### src/rtl/i2c_reg_pkg.sv
// rtl/i2c_reg_pkg.sv - shared widths, commit FSM states and staging entry type for i2c_reg_bank
package i2c_reg_pkg;
    localparam int ADDR_W = 8;
    localparam int DATA_W = 8;
    localparam int LEN_W  = 9;

    typedef enum logic {
        ST_IDLE   = 1'b0,
        ST_COMMIT = 1'b1
    } commit_state_t;

    typedef struct packed {
        logic [ADDR_W-1:0] addr;
        logic [DATA_W-1:0] data;
    } stage_entry_t;
endpackage

### src/rtl/i2c_reg_stage_fifo.sv
// rtl/i2c_reg_stage_fifo.sv - synchronous staging FIFO with simultaneous push/pop and occupancy
module i2c_reg_stage_fifo
    import i2c_reg_pkg::*;
#(
    parameter int DEPTH = 8
) (
    input  logic                       i_clk,
    input  logic                       i_rst,
    input  logic                       i_push,
    input  stage_entry_t               i_wdata,
    input  logic                       i_pop,
    output stage_entry_t               o_rdata,
    output logic                       o_full,
    output logic                       o_empty,
    output logic [$clog2(DEPTH):0]     o_count
);
    localparam int AW = $clog2(DEPTH);

    stage_entry_t   r_mem [DEPTH];
    logic [AW-1:0]  r_wp;
    logic [AW-1:0]  r_rp;
    logic [AW:0]    r_count;
    logic           w_do_push;
    logic           w_do_pop;

    assign o_full    = (r_count == (AW+1)'(DEPTH));
    assign o_empty   = (r_count == '0);
    assign o_count   = r_count;
    assign o_rdata   = r_mem[r_rp];
    assign w_do_push = i_push && !o_full;
    assign w_do_pop  = i_pop && !o_empty;

    always_ff @(posedge i_clk) begin
        if (w_do_push) r_mem[r_wp] <= i_wdata;
    end

    always_ff @(posedge i_clk) begin
        if (i_rst) begin
            r_wp    <= '0;
            r_rp    <= '0;
            r_count <= '0;
        end else begin
            if (w_do_push) r_wp <= r_wp + 1'b1;
            if (w_do_pop)  r_rp <= r_rp + 1'b1;
            case ({w_do_push, w_do_pop})
                2'b10:   r_count <= r_count + 1'b1;
                2'b01:   r_count <= r_count - 1'b1;
                default: r_count <= r_count;
            endcase
        end
    end
endmodule

### src/rtl/i2c_reg_bank.sv
// rtl/i2c_reg_bank.sv - I2C slave register bank; I2C_REG_BANK_STAGE_EN enables atomic staged commit
module i2c_reg_bank
    import i2c_reg_pkg::*;
#(
    parameter int          DEPTH       = 32,
    parameter int          STAGE_DEPTH = 8,
    parameter logic [7:0]  RST_VAL     = 8'h00
) (
    input  logic                 i_sclk,
    input  logic                 i_rst,
    input  logic                 i_wr_de,
    input  logic [ADDR_W-1:0]    i_wr_addr,
    input  logic [DATA_W-1:0]    i_wr_data,
    input  logic                 i_wr_done,
    input  logic [LEN_W-1:0]     i_wr_length,
    input  logic                 i_rd_de,
    input  logic [ADDR_W-1:0]    i_rd_addr,
    output logic [DATA_W-1:0]    o_rd_data,
    output logic [DEPTH*8-1:0]   o_regs,
    output logic                 o_commit,
    output logic                 o_wr_err,
    output logic                 o_len_mismatch
);
    logic [DATA_W-1:0]  r_regs [DEPTH];
    logic [LEN_W-1:0]   r_cnt;
    logic               r_commit;
    logic               r_len_mis;
    logic               r_wr_err;
    logic [DATA_W-1:0]  r_rd_data;
    logic [DATA_W-1:0]  w_rd_val;
    logic               w_wr_in_range;
    logic               w_mis_now;
    logic               w_accept;
    logic               w_we;
    logic [ADDR_W-1:0]  w_waddr;
    logic [DATA_W-1:0]  w_wdata;
    logic               w_err;
    logic               w_fire;
    logic               w_fire_mis;

    assign w_wr_in_range = ({1'b0, i_wr_addr} < 9'(DEPTH));
    assign w_mis_now     = (i_wr_length != r_cnt);

`ifdef I2C_REG_BANK_STAGE_EN
    localparam int CNT_W = $clog2(STAGE_DEPTH) + 1;

    commit_state_t  r_state;
    commit_state_t  w_state_nxt;
    logic [CNT_W-1:0] r_left;
    logic           r_done_pend;
    logic           r_mis_pend;
    logic           r_mis_cur;
    logic           w_full;
    logic           w_empty;
    logic [CNT_W-1:0] w_count;
    logic [CNT_W-1:0] w_occ;
    logic           w_push_ok;
    logic           w_pop;
    logic           w_done_evt;
    logic           w_mis_sel;
    stage_entry_t   w_head;

    assign w_push_ok  = i_wr_de && w_wr_in_range && !w_full;
    assign w_occ      = w_count + CNT_W'(w_push_ok);
    assign w_done_evt = i_wr_done || r_done_pend;
    assign w_mis_sel  = r_done_pend ? r_mis_pend : w_mis_now;
    assign w_accept   = w_push_ok;
    assign w_err      = i_wr_de && (!w_wr_in_range || w_full);
    assign w_we       = w_pop;
    assign w_waddr    = w_head.addr;
    assign w_wdata    = w_head.data;

    i2c_reg_stage_fifo #(.DEPTH(STAGE_DEPTH)) u_stage_fifo (
        .i_clk   (i_sclk),
        .i_rst   (i_rst),
        .i_push  (w_push_ok),
        .i_wdata ({i_wr_addr, i_wr_data}),
        .i_pop   (w_pop),
        .o_rdata (w_head),
        .o_full  (w_full),
        .o_empty (w_empty),
        .o_count (w_count)
    );

    always_comb begin
        w_state_nxt = r_state;
        w_pop       = 1'b0;
        w_fire      = 1'b0;
        w_fire_mis  = 1'b0;
        case (r_state)
            ST_IDLE: begin
                if (w_done_evt) begin
                    if (w_occ != '0) begin
                        w_state_nxt = ST_COMMIT;
                    end else begin
                        w_fire     = 1'b1;
                        w_fire_mis = w_mis_sel;
                    end
                end
            end
            ST_COMMIT: begin
                w_pop = !w_empty;
                if (r_left == CNT_W'(1)) begin
                    w_fire      = 1'b1;
                    w_fire_mis  = r_mis_cur;
                    w_state_nxt = ST_IDLE;
                end
            end
            default: w_state_nxt = ST_IDLE;
        endcase
    end

    // A done arriving while busy (or while a pending one is being consumed) waits its turn.
    always_ff @(posedge i_sclk) begin
        if (i_rst) begin
            r_state     <= ST_IDLE;
            r_left      <= '0;
            r_done_pend <= 1'b0;
            r_mis_pend  <= 1'b0;
            r_mis_cur   <= 1'b0;
        end else begin
            r_state <= w_state_nxt;
            if (r_state == ST_IDLE && w_done_evt) begin
                r_left    <= w_occ;
                r_mis_cur <= w_mis_sel;
            end else if (r_state == ST_COMMIT) begin
                r_left <= r_left - 1'b1;
            end
            if (i_wr_done && (r_state == ST_COMMIT || r_done_pend)) begin
                r_done_pend <= 1'b1;
                r_mis_pend  <= w_mis_now;
            end else if (r_state == ST_IDLE) begin
                r_done_pend <= 1'b0;
            end
        end
    end
`else
    assign w_accept   = i_wr_de && w_wr_in_range;
    assign w_err      = i_wr_de && !w_wr_in_range;
    assign w_we       = w_accept;
    assign w_waddr    = i_wr_addr;
    assign w_wdata    = i_wr_data;
    assign w_fire     = i_wr_done;
    assign w_fire_mis = i_wr_done && w_mis_now;
`endif

    always_comb begin
        w_rd_val = '0;
        for (int n = 0; n < DEPTH; n++) begin
            if (i_rd_addr == 8'(n)) w_rd_val = r_regs[n];
        end
    end

    always_ff @(posedge i_sclk) begin
        if (i_rst) begin
            for (int n = 0; n < DEPTH; n++) r_regs[n] <= RST_VAL;
            r_cnt     <= '0;
            r_commit  <= 1'b0;
            r_len_mis <= 1'b0;
            r_wr_err  <= 1'b0;
            r_rd_data <= '0;
        end else begin
            for (int n = 0; n < DEPTH; n++) begin
                if (w_we && w_waddr == 8'(n)) r_regs[n] <= w_wdata;
            end
            // A byte coinciding with done opens the next transaction.
            if (i_wr_done)
                r_cnt <= w_accept ? LEN_W'(1) : '0;
            else if (w_accept && r_cnt != '1)
                r_cnt <= r_cnt + 1'b1;
            r_commit  <= w_fire;
            r_len_mis <= w_fire_mis;
            r_wr_err  <= w_err;
            if (i_rd_de) r_rd_data <= w_rd_val;
        end
    end

    for (genvar g = 0; g < DEPTH; g++) begin : g_regs
        assign o_regs[8*g +: 8] = r_regs[g];
    end

    assign o_rd_data      = r_rd_data;
    assign o_commit       = r_commit;
    assign o_wr_err       = r_wr_err;
    assign o_len_mismatch = r_len_mis;
endmodule

### config.mk
export PLATFORM = asap7
export DESIGN_NAME = i2c_reg_bank
export DESIGN_NICKNAME = d
export VERILOG_FILES = /design/src/rtl/i2c_reg_pkg.sv /design/src/rtl/i2c_reg_stage_fifo.sv /design/src/rtl/i2c_reg_bank.sv
export SDC_FILE = /design/constraint.sdc
export NUM_CORES = 1
export LEC_CHECK = 0
export BUFFER_PORTS_ARGS = -buffer_cell BUFx4_ASAP7_75t_R
export CORE_MARGIN = 1
export CORE_UTILIZATION = 35
export CORNER = WC
export DETAILED_ROUTE_END_ITERATION = 16
export GPL_TIMING_DRIVEN = 0
export PLACE_DENSITY = 0.57
export SETUP_SLACK_MARGIN = 10.0
export SYNTH_ARGS = -nofsm -noshare
export SYNTH_HDL_FRONTEND = slang
export SYNTH_SLANG_ARGS = --single-unit
### constraint.sdc
# times in ps, capacitances in fF
create_clock -name i_sclk -period 580 [get_ports i_sclk]
set_clock_uncertainty 10 [all_clocks]
set_input_delay 29 -clock i_sclk [delete_from_list [all_inputs] [get_ports i_sclk]]
set_output_delay 29 -clock i_sclk [all_outputs]
set_load 5 [all_outputs]
Word-level counts from Yosys, hierarchy flattened --
Memory sizes are Yosys's and may differ from the RTL's. Index checks and enable logic that the tools add are counted.
Word-level totals: word-level logic and storage cells 309, input port bits 38, output and inout port bits 267, memories kept 1, register bits 20, memory bits (writable) 256
Operators by class: $lt $le $gt $ge 1, reduce and logical (&&, ||, !) cells 40, bitwise gates (word level) 32, muxes and demuxes 165, add/subtract/negate cells 1, equal/unequal tests 64
Memory list:
- r_regs | depth 32, width 8, rd ports 32, clocked after memory_dff 0, wr ports 32, RTL line i2c_reg_bank.sv:24 | logic [DATA_W-1:0] r_regs [DEPTH];
Operators with widths (count):
- two-way mux 8 bit | 64
- == test 8 x 5 -> 1 bit, second input constant | 32
- == test 8 x 4 -> 1 bit, second input constant | 16
- two-way mux 1 bit | 99
- == test 8 x 3 -> 1 bit, second input constant | 8
- logical AND 1 bit | 36
- == test 8 x 2 -> 1 bit, second input constant | 4
- OR 1 bit | 32
- two-way mux 9 bit | 2
- == test 8 x 1 -> 1 bit, second input constant | 2
- logical NOT 8 bit | 2
- adder 9 x 1 -> 9 bit, second input constant | 1
- inequality test 9 bit | 1
- inequality test 9 bit, second input constant | 1
- < comparator 8 x 6 -> 1 bit, second input constant | 1
- nonzero test 2 bit | 1
- logical NOT 1 bit | 1

Logic depth before layout (Yosys ltp) --
Gate-level depths: netlist of the first run.
word-level depth 33, mapped depth 11, depth with buffers taken out 8

Worst setup path after synthesis of the first run --
OpenSTA, ideal clock, no wires.
path type flip-flop to flip-flop, start reg r_cnt[0], end reg r_cnt[6], required time 541.7 ps, buffers on the path 0, slack 72.0 ps, arrival time 469.7 ps, period minus slack after synthesis 508.0 ps, setup time 28.3 ps, cell stages (with the launch flop) 9, path through DFFHQNx1 -> OR3x1 -> OR5x1 -> OR2x2 -> OAI21x1 -> OR4x1 -> NOR2x1 -> XNOR2x2 -> AND2x2
On the way: longest elaborated chain between the ends 3
Ends and longest elaborated chain:
- from (decl) | RTL line i2c_reg_bank.sv:25 | logic [LEN_W-1:0] r_cnt;
- from (signal assigned) | RTL line i2c_reg_bank.sv:168 | r_cnt <= w_accept ? LEN_W'(1) : '0;
- from (signal assigned) | RTL line i2c_reg_bank.sv:170 | r_cnt <= r_cnt + 1'b1;
- adder 9 x 1 -> 9 bit or inequality test 9 bit (tied branches) | RTL line i2c_reg_bank.sv:170, i2c_reg_bank.sv:169
- two-way mux 9 bit or logical AND 1 bit (tied branches) | RTL line i2c_reg_bank.sv:169 | else if (w_accept && r_cnt != '1)
- two-way mux 9 bit or nonzero test 2 bit (tied branches)
Several ways; a longest one is shown, not always the timed one. The select of a mux whose other input is x is not followed. A chain may end at the register's enable or synchronous reset.

Worst setup path in the final report of the first run --
start reg r_cnt[0], end reg r_cnt[5]
The elaborated chain is that of the path after synthesis.

==> impl_results.md, run 1 <==
* End point of the critical path: r_cnt[5]
* DRT Wirelength at roughly 8.5 mm
* Area delta synth->final at 21.2%
* Post_cts resized at 0
* Detailed-route wire length per cell at ~3.7 um
* GR Layer Usage M3 at around 30%
* GRT M4 Usage at 4.56%
* Die area at just over 700 um2
* Synthesized Nets at roughly 1.8k
* Core Box Area at about 600 um2
* Final hold violations at 0
* Req. time, crit path at approximately 670 ps
* TritonRoute pass-1 iters at 7
* RSZ-0062 raised after global routing: no
* Final setup viols at 0
* Synth top area share at 38.1%
* Initial Utilization at 35.5%
* Cell taking the most area after synthesis: DFFHQNx1
* Largest net degree at the start of global routing at 22
* FMAX at 1830 MHz
* Gpl congestion at between 0.6 and 0.7
* Inserted Diodes at 0
* M3 routed WL at between 4 and 5 mm
* Area contributors post-synth: DFFHQNx1, BUFx2, OAI21x1, OA21x2, OA211x2
* Pwr/cell area at ~3500 nW/um2
* Origin of the worst setup path: r_cnt[0]
* Arrival time worst endpoint at 637 ps
* CTS Sinks at between 200 and 300
* # hold bufs at CTS at 19
* Mapped Avg Cell Area at about 0.12 um2
* M2 WL at about 3.0 mm
* Clock slew at reported path FFs at 23 ps
* Tcrit/Tclk final at roughly 94%
* Drt drc at 0
* Max Slew Vio Count at 0
* Num CTS Buffers at 18
* Peak VDD IR at 2.13 mV
* Min-delay worst type: in -> reg
* Worst rel slew slack at about two fifths
* FF-to-FF setup slack at around 34 ps
* Port bufs at 300
* CTS tree: done
* Cell area after synthesis at ~210 um2
* Chip height at ~27 um
* Initial DRC count at a little under 400
* Wire length on M4 at 1.05 mm
* Total Routing Usage GR at 13.9%
* Root buffer cell: BUFx8
* CP endpoint kind: register
* Number of routed nets with antenna violations at 0
* Cells after Synth at 1746
* HPWL after DPL at 6.76 mm
* Count of cell types in the netlist at 35
* Slew at the pin closest to its max-slew limit at 186 ps
* Crit path kind: reg -> reg
* GR Util M2 at 30.7%
* Final Instance Count excl. Fillers at 2276
* Crit-path max FO at 6
* Die width at 26.6 um
* Fraction of layout cells with a size suffix above 1 at 49.9%
* Tmin final at ~550 ps
* Final nets at 2123
* Register area at 80.5 um2
* Register bit total from synthesis at 276
* Rows at 90
* Post-CTS Setup Bufs at 0
* Overflow left after global routing at 0
* Worst r2r path cells at 8
* Area occupied by multi-input gates at ~100 um2
* Vias in the first global route at between 15k and 20k
* Worst r2r dst: r_cnt[5]
* Max cap viols at 0
* Clock Latency Late Sink at between 100 and 150 ps
* Reg2reg start: r_cnt[0]
* # fillers at approximately 3.1k
* Crit start category: register
* Status: complete, no violations
* Htree depth at 1
* Most Used Layer, Global Route: M2
* Wire length of the first global-routing pass at 11.5 mm
* Leak pwr at 4550 nW
* Vias at just under 20k
* Sequential element share of the synthesized area at a little under two fifths
* I/O pins at just over 300
* Vias per cell at about 8.4
* Pwr Total at just under 900 uW
* Dpl cells at approximately 2.2k
* Yosys synthesis warning count at 1
* Maximum root-to-sink buffer count at 3
==> final cells by class <==
class                           instances  share of cell area, %
Buffer                                267                   7.66
Clock buffer                           28                   2.83
Clock inverter                          3                  0.108
Inverter                              286                   4.88
Multi-Input combinational cell        917                   38.6
Sequential cell                       276                   31.4
Tap cell                              180                   2.05
Timing Repair Buffer                  319                   12.5
==> Yosys cell counts (all sizes together) <==
| cell type | n |
|---|---|
| AND3 | 21 |
| OR4 | 28 |
| AND2 | 19 |
| OA22 | 21 |
| OA33 | 37 |
| AOI22 | 1 |
| OR5 | 7 |
| NAND3 | 1 |
| OA211 | 133 |
| OAI21 | 150 |
| NOR2 | 8 |
| OAI22 | 3 |
| XNOR2 | 8 |
| AOI21 | 6 |
| OR3 | 54 |
| DFFHQN | 276 |
| AO221 | 8 |
| AND5 | 8 |
| OR2 | 26 |
| OA31 | 1 |
| XOR2 | 1 |
| AOI221 | 4 |
| OA21 | 171 |
| AO22 | 1 |
| OA222 | 11 |
| INV | 286 |
| NOR3 | 2 |
| NAND2 | 39 |
| AO32 | 4 |
| AND4 | 16 |
| AO21 | 128 |
| BUF | 267 |
==> cell usage in the layout (no fill, tap or decap), drive strengths merged, types with 26 or more instances in the layout <==
cell type  instances
AO21             128
BUF              614
DFFHQN           276
INV              289
NAND2             39
OA21             171
OA211            133
OA33              37
OAI21            150
OR2               26
OR3               54
OR4               28
==> worst max-delay path, cell delays in order, from the launching register on <==
cell and delay, ps:
DFFHQNx1 112, OR3x1 67, OR5x1 85, OR2x2 50, OAI21x1 40, OR4x1 53
NOR2x1 27, OR3x1 53, AOI21x1 21
==> cell families (layout without fill, tap and decap cells) <==
family	Yosys count	count (layout)	synth area share [%]
AOI/OAI and AO/OA	679	679	36.0
buffers and inverters	553	903	15.2
DFF	276	276	38.1
and+or+nand+nor	229	229	10.1
xor gates and xnor gates	9	9	0.682
==> sequential cells by signal, indices dropped and copies added (netlist names) <==
| signal | flops |
|---|---|
| o_wr_err | 1 |
| o_commit | 1 |
| o_rd_data | 8 |
| r_cnt | 9 |
| r_regs | 256 |
| o_len_mismatch | 1 |
==> metal layers <==
| metal | vias up | part of all wire (%) |
|---|---|---|
| M1 | 6598 | - |
| M2 | 10500 | 35 |
| M3 | 1778 | 49 |
| M4 | 290 | 12 |
| M5 | 2 | 3.3 |
| M6 | 0 | 0 |
| M7 | - | 0 |
==> worst min path at each step <==
stage | cells past startpoint | from | endpoint
after CTS | 5 | i_wr_de | o_wr_err
after global routing | 5 | i_wr_de | o_wr_err
after global placement | 2 | i_wr_de | o_wr_err
after detailed placement | 2 | i_wr_de | o_wr_err
final | 5 | i_wr_de | o_wr_err
after floorplan | 1 | i_wr_de | o_wr_err
==> stage by stage <==
stage | setup TNS (ps) | setup slack, ps | hold slack, ps | utilization (%) | cell area (um2)
floorplan | 0 | 72.0 | 21.9 | - | 212
global placement | -21.1 | -10.9 | 63.4 | 41.5 | 247
detailed placement | -19.8 | -9.90 | 64.4 | 41.5 | 247
CTS | 0 | 38.8 | 6.68 | 43.0 | 256
global route | 0 | 21.4 | 6.97 | 43.0 | 256
finish | 0 | 33.9 | 10.1 | 43.0 | 256
==> power breakdown <==
part	internal, mW	total [mW]	switching (mW)
Sequential	0.446	0.447	0.000997
Combinational	0.0210	0.0674	0.0428
Clock	0.205	0.371	0.166
Power figures use the tool's default switching activity.
==> run 2: changes to the inputs <==
--- a/config.mk
+++ b/config.mk
@@ -7,11 +7,11 @@
 export LEC_CHECK = 0
 export BUFFER_PORTS_ARGS = -buffer_cell BUFx4_ASAP7_75t_R
 export CORE_MARGIN = 1
-export CORE_UTILIZATION = 35
+export CORE_UTILIZATION = 57
 export CORNER = WC
 export DETAILED_ROUTE_END_ITERATION = 16
 export GPL_TIMING_DRIVEN = 0
-export PLACE_DENSITY = 0.57
+export PLACE_DENSITY = 0.83
 export SETUP_SLACK_MARGIN = 10.0
 export SYNTH_ARGS = -nofsm -noshare
 export SYNTH_HDL_FRONTEND = slang
==> impl_results.md, run 2 (synthesis results as in run 1) <==
* Status: complete, no violations
* Port bufs at 300
* Origin of the worst setup path: r_cnt[0]
* Slew at the pin closest to its max-slew limit at 184 ps
* Largest delay share family, worst path: simple AND/OR/NAND/NOR gates
* WP buf/inv at 1
* Fin Setup TNS at 0 ps
* Pre-CTS setup slack at -4.19 ps
* Num CTS Buffers at 34
* Area delta synth->final at 21.1%
* CP dominant cell by count: OR3x1
* DRT Wirelength at about 7.4 mm
* Final nets at around 2.1k
* Worst path cell trace: OR3x1, OR5x1, OR2x2, OAI21x1, OR4x1, NOR2x1, OR3x1, BUFx2, AOI21x1
* TritonRoute pass-1 iters at 4
* Clock slew at reported path FFs at ~23 ps
* FMAX at 1810 MHz
* Initial DRC count at ~800
* Initial Utilization at a little under three fifths
* Crit path kind: reg -> reg
* CTS Sinks at between 200 and 300
* Wire length of the first global-routing pass at about 10 mm
* Worst hold path depth at 4
* Vias at around 19k
* Overflow left after global routing at 0
* Chip height at approximately 21 um
* Dpl cells at 2188
* Rows at around 70
* CP endpoint kind: register
* HPWL after DPL at approximately 5.8 mm
* Crit-path max FO at 6
* CTS tree: done
* Detailed-route wire length per cell at approximately 3.2 um
* Largest net degree at the start of global routing at 12
* I/O pins at approximately 300
* Clock Latency Late Sink at roughly 140 ps
* Fraction of layout cells with a size suffix above 1 at approximately half
* Max reg flops at approximately 260
* Maximum root-to-sink buffer count at 3
* Commonest non-fill, non-tap cell in the layout: BUFx4
* Final hold violations at 0
* Final setup viols at 0
* Final Instance Count excl. Fillers at 2270
* Die area at about 450 um2
* RSZ-0062 raised after global routing: no
* Vias per cell at ~8.6
* Die width at 21.3 um
* Total Routing Usage GR at a little under a fifth
* Worst r2r dst: r_cnt[5]
* Max Slew Vio Count at 0
* Reg2reg start: r_cnt[0]
* Vias in the first global route at between 15k and 20k
* Hold_sp: i_wr_data[6]
* Req. time, crit path at between 600 and 700 ps
* Root buffer cell: BUFx4
* # fillers at 1908
* Placed inst area at 246 um2
* Pwr/cell area at about 3400 nW/um2
* Post-route core utilization at a little over two thirds
* Largest register by flop count: r_regs
* Drt drc at 0
* Stages on worst setup path at 9
* Min-delay worst type: in -> reg
* Post_cts resized at 0
* Number of routed nets with antenna violations at 0
* FF-to-FF setup slack at ~27 ps
* Final non-filler cell area at approximately 260 um2
* Most frequent cells in the layout: BUFx4, BUFx2, INVx1, DFFHQNx1, OA21x2
* Peak VDD IR at approximately 1.3 mV
* Core Box Area at 369 um2
* Slowest cell on crit path: DFFHQNx1
* CP max stage delay at 105 ps
* Leak pwr at 4550 nW
* Hold Path Sink: r_regs[1][30]
* Worst rel slew slack at ~43%
* Htree depth at 2
* Inserted Diodes at 0
* Pwr Total at roughly 870 uW
* Max cap viols at 0
* Worst r2r path cells at 9
* Final hold slack at 4.63 ps
* Crit start category: register
* Tmin final at 553 ps
* Gpl congestion at 0.726
* PnR worst setup slack at ~27 ps
* Tcrit/Tclk final at a little over nine tenths
* Arrival time worst endpoint at between 600 and 700 ps
## run 2: per-layer routing
metal	track usage, %	wire [um]	share of wire, %
M2	40.5	2190	30
M3	37.7	3450	47
M4	7.61	1340	18
M5	5.37	375	5.1
M6	0	9	0.12
M7	0	0	0
## run 2: worst max-delay path by stage
| stage | to |
|---|---|
| detailed placement | o_rd_data[7] |
| floorplan | r_cnt[6] |
| finish | r_cnt[5] |
| global route | r_cnt[5] |
| CTS | r_cnt[5] |
| global placement | o_rd_data[7] |
## run 2: layout make-up
class                   count  area, um2  share of cell area, %
clock inverters             2      0.146                 0.0569
clock buffers              53       7.84                   3.06
multi-input cells         917       98.9                   38.6
plain buffers             267       19.6                   7.66
flip-flops and latches    276       80.5                   31.4
inverters                 286       12.5                   4.88
well taps                 142       4.14                   1.62
repair buffers            327       32.6                   12.7
## run 2: where the power goes
group	leakage, nW	internal [mW]	switching, mW
sequential	693	0.445	0.000935
clock	144	0.196	0.159
combinational	3710	0.0214	0.0421
total	4550	0.663	0.202
## run 2: worst min-delay path: cells and delay by family
family,cells,cell delay [ps]
buf+inv,3,95
compound gates,1,49
## run 2: timing repair
action                                  4_1_cts  5_1_grt
endpoints found under the setup margin        0        1
hold buffers                                 23        2
setup buffers                                 0        2
hold endpoints to repair                    142        2
